## config.mk

```make
export PLATFORM = asap7
export DESIGN_NAME = sevenseg_scan_driver
export DESIGN_NICKNAME = d
export VERILOG_FILES = /design/src/rtl/sevenseg_scan_driver.sv
export SDC_FILE = /design/constraint.sdc
export NUM_CORES = 1
export LEC_CHECK = 0
export ABC_AREA = 1
export BUFFER_PORTS_ARGS = -buffer_cell BUFx2_ASAP7_75t_R
export CORE_MARGIN = 0.5
export CORE_UTILIZATION = 60
export CORNER = TC
export CTS_BUF_LIST = BUFx8_ASAP7_75t_R
export DETAILED_ROUTE_END_ITERATION = 7
export GPL_TIMING_DRIVEN = 0
export HOLD_SLACK_MARGIN = 12.0
export PLACE_DENSITY_LB_ADDON = 0.12
export SYNTH_ARGS = -nofsm -noshare
export SYNTH_HDL_FRONTEND = slang
export SYNTH_SLANG_ARGS = --single-unit
```

## constraint.sdc

```tcl
# times in ps, capacitances in fF
create_clock -name clk -period 280 [get_ports clk]
set_input_delay 56 -clock clk [delete_from_list [all_inputs] [get_ports clk]]
set_output_delay 56 -clock clk [all_outputs]
set_load 3 [all_outputs]
```

## src/rtl/sevenseg_scan_driver.sv

```systemverilog
// sevenseg_scan_driver
//   Time-multiplexed driver for a DIGITS-wide 7-segment display. Holds a hex
//   word, scans one digit per slot of CLK_DIV cycles and decodes each nibble
//   to segments a..g. Adds per-digit decimal points, leading-zero blanking,
//   a dead time with all anodes off at the start of each slot (ghost
//   suppression), and frame-aligned updates so a digit never tears.
//
// Ports
//   clk         in   system clock, rising edge
//   rst_n       in   asynchronous active-low reset
//   load        in   strobe: capture value/dp_in this cycle
//   value       in   [4*DIGITS-1:0] hex nibbles, [3:0] = digit 0 (rightmost)
//   dp_in       in   [DIGITS-1:0] decimal point per digit, 1 = lit
//   blank       in   1 = all digits dark (scan keeps running)
//   seg         out  [6:0] {a,b,c,d,e,f,g}, polarity per SEG_ACT_LOW
//   dp          out  decimal point, polarity per SEG_ACT_LOW
//   an          out  [DIGITS-1:0] digit enables, polarity per AN_ACT_LOW
//   frame_done  out  1-cycle pulse after each frame boundary
module sevenseg_scan_driver #(
  parameter int DIGITS      = 4,
  parameter int CLK_DIV     = 1000,
  parameter int DEAD_CYC    = 16,
  parameter bit SEG_ACT_LOW = 1'b0,
  parameter bit AN_ACT_LOW  = 1'b1,
  parameter bit LZ_BLANK    = 1'b1
) (
  input  logic                  clk,
  input  logic                  rst_n,
  input  logic                  load,
  input  logic [4*DIGITS-1:0]   value,
  input  logic [DIGITS-1:0]     dp_in,
  input  logic                  blank,
  output logic [6:0]            seg,
  output logic                  dp,
  output logic [DIGITS-1:0]     an,
  output logic                  frame_done
);

  localparam int IDX_W   = (DIGITS > 1)  ? $clog2(DIGITS)  : 1;
  localparam int PRESC_W = (CLK_DIV > 1) ? $clog2(CLK_DIV) : 1;

  localparam logic [PRESC_W-1:0] PRESC_MAX = PRESC_W'(CLK_DIV - 1);
  localparam logic [PRESC_W-1:0] DEAD_END  = PRESC_W'(DEAD_CYC);
  localparam logic [IDX_W-1:0]   IDX_MAX   = IDX_W'(DIGITS - 1);

  // Pin levels that mean "off"; active-high levels are XORed with these.
  localparam logic [6:0]        SEG_OFF = {7{SEG_ACT_LOW}};
  localparam logic [DIGITS-1:0] AN_OFF  = {DIGITS{AN_ACT_LOW}};

  function automatic logic [6:0] hex_to_seg(input logic [3:0] nib);
    logic [6:0] s;
    case (nib)
      4'h0: s = 7'h7E;
      4'h1: s = 7'h30;
      4'h2: s = 7'h6D;
      4'h3: s = 7'h79;
      4'h4: s = 7'h33;
      4'h5: s = 7'h5B;
      4'h6: s = 7'h5F;
      4'h7: s = 7'h70;
      4'h8: s = 7'h7F;
      4'h9: s = 7'h7B;
      4'hA: s = 7'h77;
      4'hB: s = 7'h1F;
      4'hC: s = 7'h4E;
      4'hD: s = 7'h3D;
      4'hE: s = 7'h4F;
      default: s = 7'h47;
    endcase
    return s;
  endfunction

  logic [PRESC_W-1:0]  presc_q, presc_d;
  logic [IDX_W-1:0]    idx_q, idx_d;
  logic [4*DIGITS-1:0] pend_val_q, pend_val_d;
  logic [DIGITS-1:0]   pend_dp_q, pend_dp_d;
  logic                pend_flag_q, pend_flag_d;
  logic [4*DIGITS-1:0] active_val_q, active_val_d;
  logic [DIGITS-1:0]   active_dp_q, active_dp_d;
  logic [6:0]          seg_q, seg_d;
  logic                dp_q, dp_d;
  logic [DIGITS-1:0]   an_q, an_d;
  logic                frame_done_q, frame_done_d;

  logic                tick;
  logic                boundary;
  logic [3:0]          nib;
  logic                dp_sel;
  logic [DIGITS-1:0]   an_sel;
  logic                upper_zero;
  logic                lit;
  logic                lz_hit;

  // Scan timing
  always_comb begin
    tick     = (presc_q == PRESC_MAX);
    boundary = tick && (idx_q == IDX_MAX);
    presc_d  = tick ? '0 : presc_q + PRESC_W'(1);
    idx_d    = idx_q;
    if (tick) begin
      idx_d = (idx_q == IDX_MAX) ? '0 : idx_q + IDX_W'(1);
    end
  end

  // Pending/active double buffer. Active only moves on a frame boundary so a
  // frame always shows one consistent word; a load coinciding with the
  // boundary bypasses the pending stage.
  always_comb begin
    pend_val_d   = pend_val_q;
    pend_dp_d    = pend_dp_q;
    pend_flag_d  = pend_flag_q;
    active_val_d = active_val_q;
    active_dp_d  = active_dp_q;
    if (load) begin
      pend_val_d = value;
      pend_dp_d  = dp_in;
    end
    if (boundary) begin
      pend_flag_d = 1'b0;
      if (load) begin
        active_val_d = value;
        active_dp_d  = dp_in;
      end else if (pend_flag_q) begin
        active_val_d = pend_val_q;
        active_dp_d  = pend_dp_q;
      end
    end else if (load) begin
      pend_flag_d = 1'b1;
    end
  end

  // Slot output, computed from the current scan position and registered.
  always_comb begin
    nib        = 4'h0;
    dp_sel     = 1'b0;
    an_sel     = '0;
    upper_zero = 1'b1;
    for (int i = 0; i < DIGITS; i++) begin
      if (idx_q == IDX_W'(i)) begin
        nib       = active_val_q[i*4 +: 4];
        dp_sel    = active_dp_q[i];
        an_sel[i] = 1'b1;
      end
      // Leading-zero test: this digit and every more-significant one are 0.
      if ((IDX_W'(i) >= idx_q) && (active_val_q[i*4 +: 4] != 4'h0)) begin
        upper_zero = 1'b0;
      end
    end
    lit          = (presc_q >= DEAD_END) && !blank;
    lz_hit       = LZ_BLANK && (idx_q != '0) && upper_zero;
    seg_d        = ((lit && !lz_hit) ? hex_to_seg(nib) : 7'h00) ^ SEG_OFF;
    dp_d         = (lit && dp_sel) ^ SEG_ACT_LOW;
    an_d         = (lit ? an_sel : '0) ^ AN_OFF;
    frame_done_d = boundary;
  end

  always_ff @(posedge clk or negedge rst_n) begin
    if (!rst_n) begin
      presc_q      <= '0;
      idx_q        <= '0;
      pend_val_q   <= '0;
      pend_dp_q    <= '0;
      pend_flag_q  <= 1'b0;
      active_val_q <= '0;
      active_dp_q  <= '0;
      seg_q        <= SEG_OFF;
      dp_q         <= SEG_ACT_LOW;
      an_q         <= AN_OFF;
      frame_done_q <= 1'b0;
    end else begin
      presc_q      <= presc_d;
      idx_q        <= idx_d;
      pend_val_q   <= pend_val_d;
      pend_dp_q    <= pend_dp_d;
      pend_flag_q  <= pend_flag_d;
      active_val_q <= active_val_d;
      active_dp_q  <= active_dp_d;
      seg_q        <= seg_d;
      dp_q         <= dp_d;
      an_q         <= an_d;
      frame_done_q <= frame_done_d;
    end
  end

  assign seg        = seg_q;
  assign dp         = dp_q;
  assign an         = an_q;
  assign frame_done = frame_done_q;

endmodule

```

==> flow_summary.yaml, run 1 <==
outcome:
  outcome: "finished, final reports clean"
worst_setup_path:
  cp_max_fo: 6
  regToRegStartpoint: "idx_q[0]$_DFFE_PN0P_"
  crit_type: "register to register"
  arrival_ps: 311
  r2r-end: "seg[3]$_DFF_PN0_"
  worstPathRequired_ps: 315
  end_kind: "register"
  worstSetupStartpointType: "register"
  r2r_slack_ps: 4
  reg2regPathDepth: 11
timing:
  min_period_over_period_pct: 98.7
  setup_viol: 0
  hold_viol_final: 0
  finClkSkew_ps: 3.87
  fmax_mhz: 3620
  drv_slew: 0
  worstMarginPinSlew_ps: 287
  period_needed_ps: 276
  fin_tns_setup_ps: 0
  timing.slew.headroom_pct: 10.4
  whs_ps: 38.9
pwr:
  p_per_area_mw_per_mm2: 7640
  ir_drop_mv: 3.20
  p_leak_nw: 51.1
hold_path:
  min_path_cells: 4
  hold_class: "primary input to register"
  min_from: "dp_in[0]"
  min_to: "pend_dp_q[0]$_DFFE_PN0P_"
job:
  drv_cap: 0
clocking:
  path_clk_slew_ps: 16
  clk-insertion-delay-late_ps: 54
  htreeDepth: 3
  postCtsHoldBufs: 0
  cts_sinks: 66
  clk_path_buf_depth: 2
  tritoncts: "done"
  ctsRootBufferMaster: "BUFx8"
  numCtsBuffers: 9
placed_design:
  io_buffers: 35
  placed_area_sq_um: 61.2
  place.gp.congestion: 0.537
  hpwl_um: 615
  placed_cells: 534
drt:
  route.detailed.drc: 0
  wl_um: 819
  dr_total_vias: 3442
  vias_per_cell: 6.17
  drt.antenna.violating_nets: 0
  firstDrtPassIters: 2
  wire_per_inst_um: 1.47
  drt_iter0_markers: 82
floorplanning:
  dieHeight_um: 10.5
  design.portCount: 37
  core_sq_um: 86.3
  die_width_um: 10.5
  rows: 34
  start_util_pct: 62.4
  dieArea_sq_um: 110
synth:
  synth_area_sq_um: 53.9
  synth_area_leaders: "DFFASRHQNx1 46%, OAI21x1 11%, NAND2x1 7.1%, INVx1 5.2%, NOR2x1 4.4%"
  synthFlopType: "DFFASRHQNx1"
  synth_top_area_cell: "DFFASRHQNx1"
  async_flop_share_pct: 100
  postSynthCellCount: 366
  avgSynthCellArea_sq_um: 0.147
  ys_seq_area_share_pct: 46.5
  synthDistinctLibCells: 29
  synth_top_area_share_pct: 46.5
  ys.warnings.count: 1
  ys_ff_latch: 66
final_layout:
  final_util_pct: 74.5
  nFillCells: 432
  drive_above_1_share_pct: 25.5
  final_cells: 558
  num-nets-final: 509
  n_antenna_cell: 0
  fin_area_sq_um: 64.3
  area_growth_pct: 19.4
  layout_common_cells: "66 x DFFASRHQNx1, 66 x TIEHIx1, 64 x INVx1"
global_routing:
  grt_pass1_wl_mm: 1.38
  grt_max_degree: 67
  grt_usage_pct: 9.73
  overflow: 0
  grt_pass1_vias: 3237
per-stage QoR:
step | setup slack [ps] | power (mW)
floorplan | 13.6 | 0.238
global placement | 4.73 | 0.253
detailed placement | 0.639 | 0.254
CTS | 0.660 | 0.494
global route | -1.32 | 0.506
finish | 3.61 | 0.492
registers in the layout, summed over array words and instances (netlist names):
| register | cells |
|---|---|
| presc_q | 10 |
| pend_flag_q | 1 |
| pend_dp_q | 4 |
| an | 4 |
| idx_q | 2 |
| pend_val_q | 16 |
| active_val_q | 16 |
| seg | 7 |
| dp | 1 |
| frame_done | 1 |
| active_dp_q | 4 |
cells in the mapped netlist (all sizes together), types with 8 or more instances:
master     number
INV            67
DFFASRHQN      66
OAI21          51
NAND2          49
NOR2           33
OA21           22
BUF            16
AOI21           9
NOR3            8
cells by family (layout without fill, tap and decap cells):
group	count (synthesis)	count (layout)	synth area share [%]
other	1	66	0.0812
DFF	66	66	46.5
and+or+nand+nor	119	119	23.0
xor gates and xnor gates	6	6	1.79
AOI/OAI and AO/OA	91	91	18.9
buffers and inverters	83	142	9.83
worst max-delay path, stage by stage (launching register included):
cell and delay (ps):
DFFASRHQNx1 61, BUFx12 34, INVx8 12, NAND2x2 10
NOR2x1 13, NOR2x1 18, NAND2x2 19, BUFx12f 21
OAI21x1 14, OAI21x1 21, NOR2x1 19, NOR2x2 12
worst max-delay path by stage:
stage                                    start               end  slack (ps)  cells after the start
final                     idx_q[0]$_DFFE_PN0P_  seg[3]$_DFF_PN0_           4                     11
after global routing      idx_q[0]$_DFFE_PN0P_  seg[3]$_DFF_PN0_          -1                     11
after CTS                 idx_q[0]$_DFFE_PN0P_  seg[3]$_DFF_PN0_         0.7                     10
after detailed placement  idx_q[0]$_DFFE_PN0P_  seg[3]$_DFF_PN0_         0.6                     10
after global placement    idx_q[0]$_DFFE_PN0P_  seg[3]$_DFF_PN0_           5                     10
after floorplan           idx_q[0]$_DFFE_PN0P_  seg[3]$_DFF_PN0_          14                     10
power breakdown:
group          internal, mW  total (mW)  leakage (nW)  switching [mW]
combinational        0.0173      0.0489          37.5          0.0315
clock                 0.131       0.242          2.95           0.111
sequential            0.198       0.201          10.7         0.00254
what timing repair did:
| item | in CTS | in global routing |
|---|---|---|
| gates resized for setup | 1 | 2 |
| endpoints found under the setup margin | 1 | 2 |
| pin swaps | 0 | 3 |
| setup buffers | 0 | 8 |
area by class of cell:
class | instances | area, sq um | area share (%)
clock buffers | 10 | 1.75 | 2.72
multi-input cells | 216 | 23.6 | 36.6
repair buffers | 43 | 3.37 | 5.24
clock inverters | 6 | 0.496 | 0.771
plain buffers | 16 | 2.08 | 3.24
well taps | 68 | 1.98 | 3.08
flip-flops and latches | 66 | 25.0 | 38.9
inverters | 67 | 3.15 | 4.90
tie cells | 66 | 2.89 | 4.49
metal layers:
layer / wire [um] / up-vias / global-route usage (%) / part of all wire [%]
M1: - / 1320 / - / -
M2: 298 / 1878 / 22.1 / 36
M3: 433 / 216 / 20.1 / 53
M4: 69 / 28 / 3.13 / 8.4
M5: 17 / 0 / 2.52 / 2.1
M6: 0 / 0 / 0 / 0
M7: 0 / - / 0 / 0
Note: power is estimated with default switching activity, not from simulation.
==> run 2: changes to the inputs <==
--- a/config.mk
+++ b/config.mk
@@ -14,6 +14,7 @@
 export DETAILED_ROUTE_END_ITERATION = 7
 export GPL_TIMING_DRIVEN = 0
 export HOLD_SLACK_MARGIN = 12.0
+export MAX_ROUTING_LAYER = M5
 export PLACE_DENSITY_LB_ADDON = 0.12
 export SYNTH_ARGS = -nofsm -noshare
 export SYNTH_HDL_FRONTEND = slang
==> flow_summary.yaml, run 2 (synthesized netlist as in run 1, its figures left out) <==
clocking:
  tritoncts: "done"
  postCtsHoldBufs: 0
  clk-insertion-delay-late_ps: 54
  numCtsBuffers: 9
  cts_sinks: 66
  path_clk_slew_ps: 16
  ctsRootBufferMaster: "BUFx8"
  htreeDepth: 3
  clk_path_buf_depth: 2
floorplanning:
  start_util_pct: 62.4
  dieArea_sq_um: 110
  rows: 34
  dieHeight_um: 10.5
  die_width_um: 10.5
  design.portCount: 37
  core_sq_um: 86.3
drt:
  wire_per_inst_um: 1.47
  route.detailed.drc: 0
  wl_m2_um: 303
  drt.antenna.violating_nets: 0
  dr_total_vias: 3416
  wl_um: 819
  vias_per_cell: 6.12
  drt_iter0_markers: 91
  firstDrtPassIters: 4
  wl_m3_um: 427
  routed-wl-m4_um: 65
worst_setup_path:
  regToRegStartpoint: "idx_q[0]$_DFFE_PN0P_"
  cpMostUsedCell: "NOR2x1"
  end_kind: "register"
  cpPeakStageDelay_ps: 61
  path_delay_family: "simple AND/OR/NAND/NOR gates"
  r2r-end: "seg[3]$_DFF_PN0_"
  cp_max_fo: 6
  r2r_slack_ps: 4
  endpoint: "seg[3]$_DFF_PN0_"
  reg2regPathDepth: 11
  arrival_ps: 311
  slowest_stage: "DFFASRHQNx1"
  crit_type: "register to register"
  path_depth: 11
  worstPathRequired_ps: 315
  worstSetupStartpointType: "register"
  cp_num_buf_inv: 3
  crit_chain: "BUFx12 > INVx8 > NAND2x2 > NOR2x1 > NOR2x1 > NAND2x2 > BUFx12f > OAI21x1 > OAI21x1 > NOR2x1 > NOR2x2"
  crit_start: "idx_q[0]$_DFFE_PN0P_"
placed_design:
  place.gp.congestion: 0.598
  placed_cells: 534
  hpwl_um: 615
  io_buffers: 35
timing:
  timing.slew.headroom_pct: 10.5
  finClkSkew_ps: 3.81
  hold_viol_final: 0
  setup_viol: 0
  min_period_over_period_pct: 98.5
  drv_slew: 0
  worstMarginPinSlew_ps: 286
  period_needed_ps: 276
  fmax_mhz: 3630
final_layout:
  final_cells: 558
  n_antenna_cell: 0
  drive_above_1_share_pct: 25.5
  num-nets-final: 509
  reg.largest.list: "active_val_q x16, pend_val_q x16, presc_q x10"
  area_growth_pct: 19.4
  layout_common_cells: "66 x DFFASRHQNx1, 66 x TIEHIx1, 64 x INVx1"
global_routing:
  grt_max_degree: 67
  grt_pass1_wl_mm: 1.38
  overflow: 0
  grt_usage_pct: 12.7
  grt_pass1_vias: 3241
pwr:
  power_mw: 0.492
  ir_drop_mv: 3.20
  p_leak_nw: 51.1
  p_per_area_mw_per_mm2: 7650
job:
  drv_cap: 0
outcome:
  outcome: "finished, final reports clean"
hold_path:
  hold_class: "primary input to register"
## run 2: cell counts in the layout (fill, tap and decap cells not counted)
Identical to the previous run, type by type.
## run 2: worst min-delay path by stage
| stage | startpoint | endpoint | slack [ps] | cells past startpoint |
|---|---|---|---|---|
| 4_1_cts | value[10] | pend_val_q[10]$_DFFE_PN0P_ | 38 | 4 |
| 3_3_place_gp | presc_q[0]$_DFF_PN0_ | presc_q[0]$_DFF_PN0_ | 52 | 0 |
| 6_report | dp_in[0] | pend_dp_q[0]$_DFFE_PN0P_ | 39 | 4 |
| 5_1_grt | value[11] | pend_val_q[11]$_DFFE_PN0P_ | 39 | 4 |
| 2_1_floorplan | rst_n | an[0]$_DFF_PN1_ | 29 | 0 |
| 3_5_place_dp | presc_q[0]$_DFF_PN0_ | presc_q[0]$_DFF_PN0_ | 53 | 0 |
## run 2: report_power, final
part           total, mW  switching (mW)  internal [mW]
Clock              0.242           0.112          0.131
Combinational     0.0489          0.0316         0.0173
Sequential         0.201         0.00256          0.198
Total              0.492           0.146          0.346
## run 2: stage by stage
step | hold WS (ps) | utilization (%) | setup slack (ps) | setup TNS [ps] | instance area (sq um)
2_1_floorplan | 29.3 | - | 13.6 | 0 | 56.7
3_3_place_gp | 52.1 | 71.0 | 4.59 | 0 | 61.2
3_5_place_dp | 52.7 | 71.0 | 0.499 | 0 | 61.2
4_1_cts | 38.2 | 73.6 | 0.517 | 0 | 63.5
5_1_grt | 38.7 | 74.5 | -1.32 | -1.67 | 64.3
6_report | 39.0 | 74.5 | 4.20 | 0 | 64.3
## run 2: final cells by class
| cell class | instances | area [sq um] |
|---|---|---|
| Sequential cell | 66 | 25.0 |
| Inverter | 67 | 3.15 |
| Buffer | 16 | 2.08 |
| Timing Repair Buffer | 43 | 3.37 |
| Tap cell | 68 | 1.98 |
| Multi-Input combinational cell | 216 | 23.6 |
| Clock inverter | 6 | 0.496 |
| Fill cell | 432 | 22.0 |
| Tie cell | 66 | 2.89 |
| Clock buffer | 10 | 1.75 |
## run 2: timing repair
| action | CTS | global route |
|---|---|---|
| gates resized for setup | 1 | 2 |
| pin swaps | 0 | 3 |
| setup endpoints to repair | 1 | 2 |
| endpoints found under the hold margin | 0 | 0 |
| setup buffers | 0 | 8 |
| gates cloned | 0 | 0 |
## run 2: worst reg2reg max path: stages (launching register included)
cell and delay [ps]:
DFFASRHQNx1 61, BUFx12 34, INVx8 15, NAND2x2 11, NOR2x1 13, NOR2x1 18
NAND2x2 19, BUFx12f 21, OAI21x1 14, OAI21x1 20, NOR2x1 19, NOR2x2 13
## run 2: metal layers
| metal | part of all wire [%] | vias up | track usage (%) |
|---|---|---|---|
| M5 | 2.8 | 0 | 2.98 |
| M1 | - | 1320 | - |
| M6 | 0 | 0 | - |
| M4 | 7.9 | 29 | 3.20 |
| M2 | 37 | 1858 | 22.1 |
| M3 | 52 | 209 | 19.7 |
| M7 | 0 | - | - |
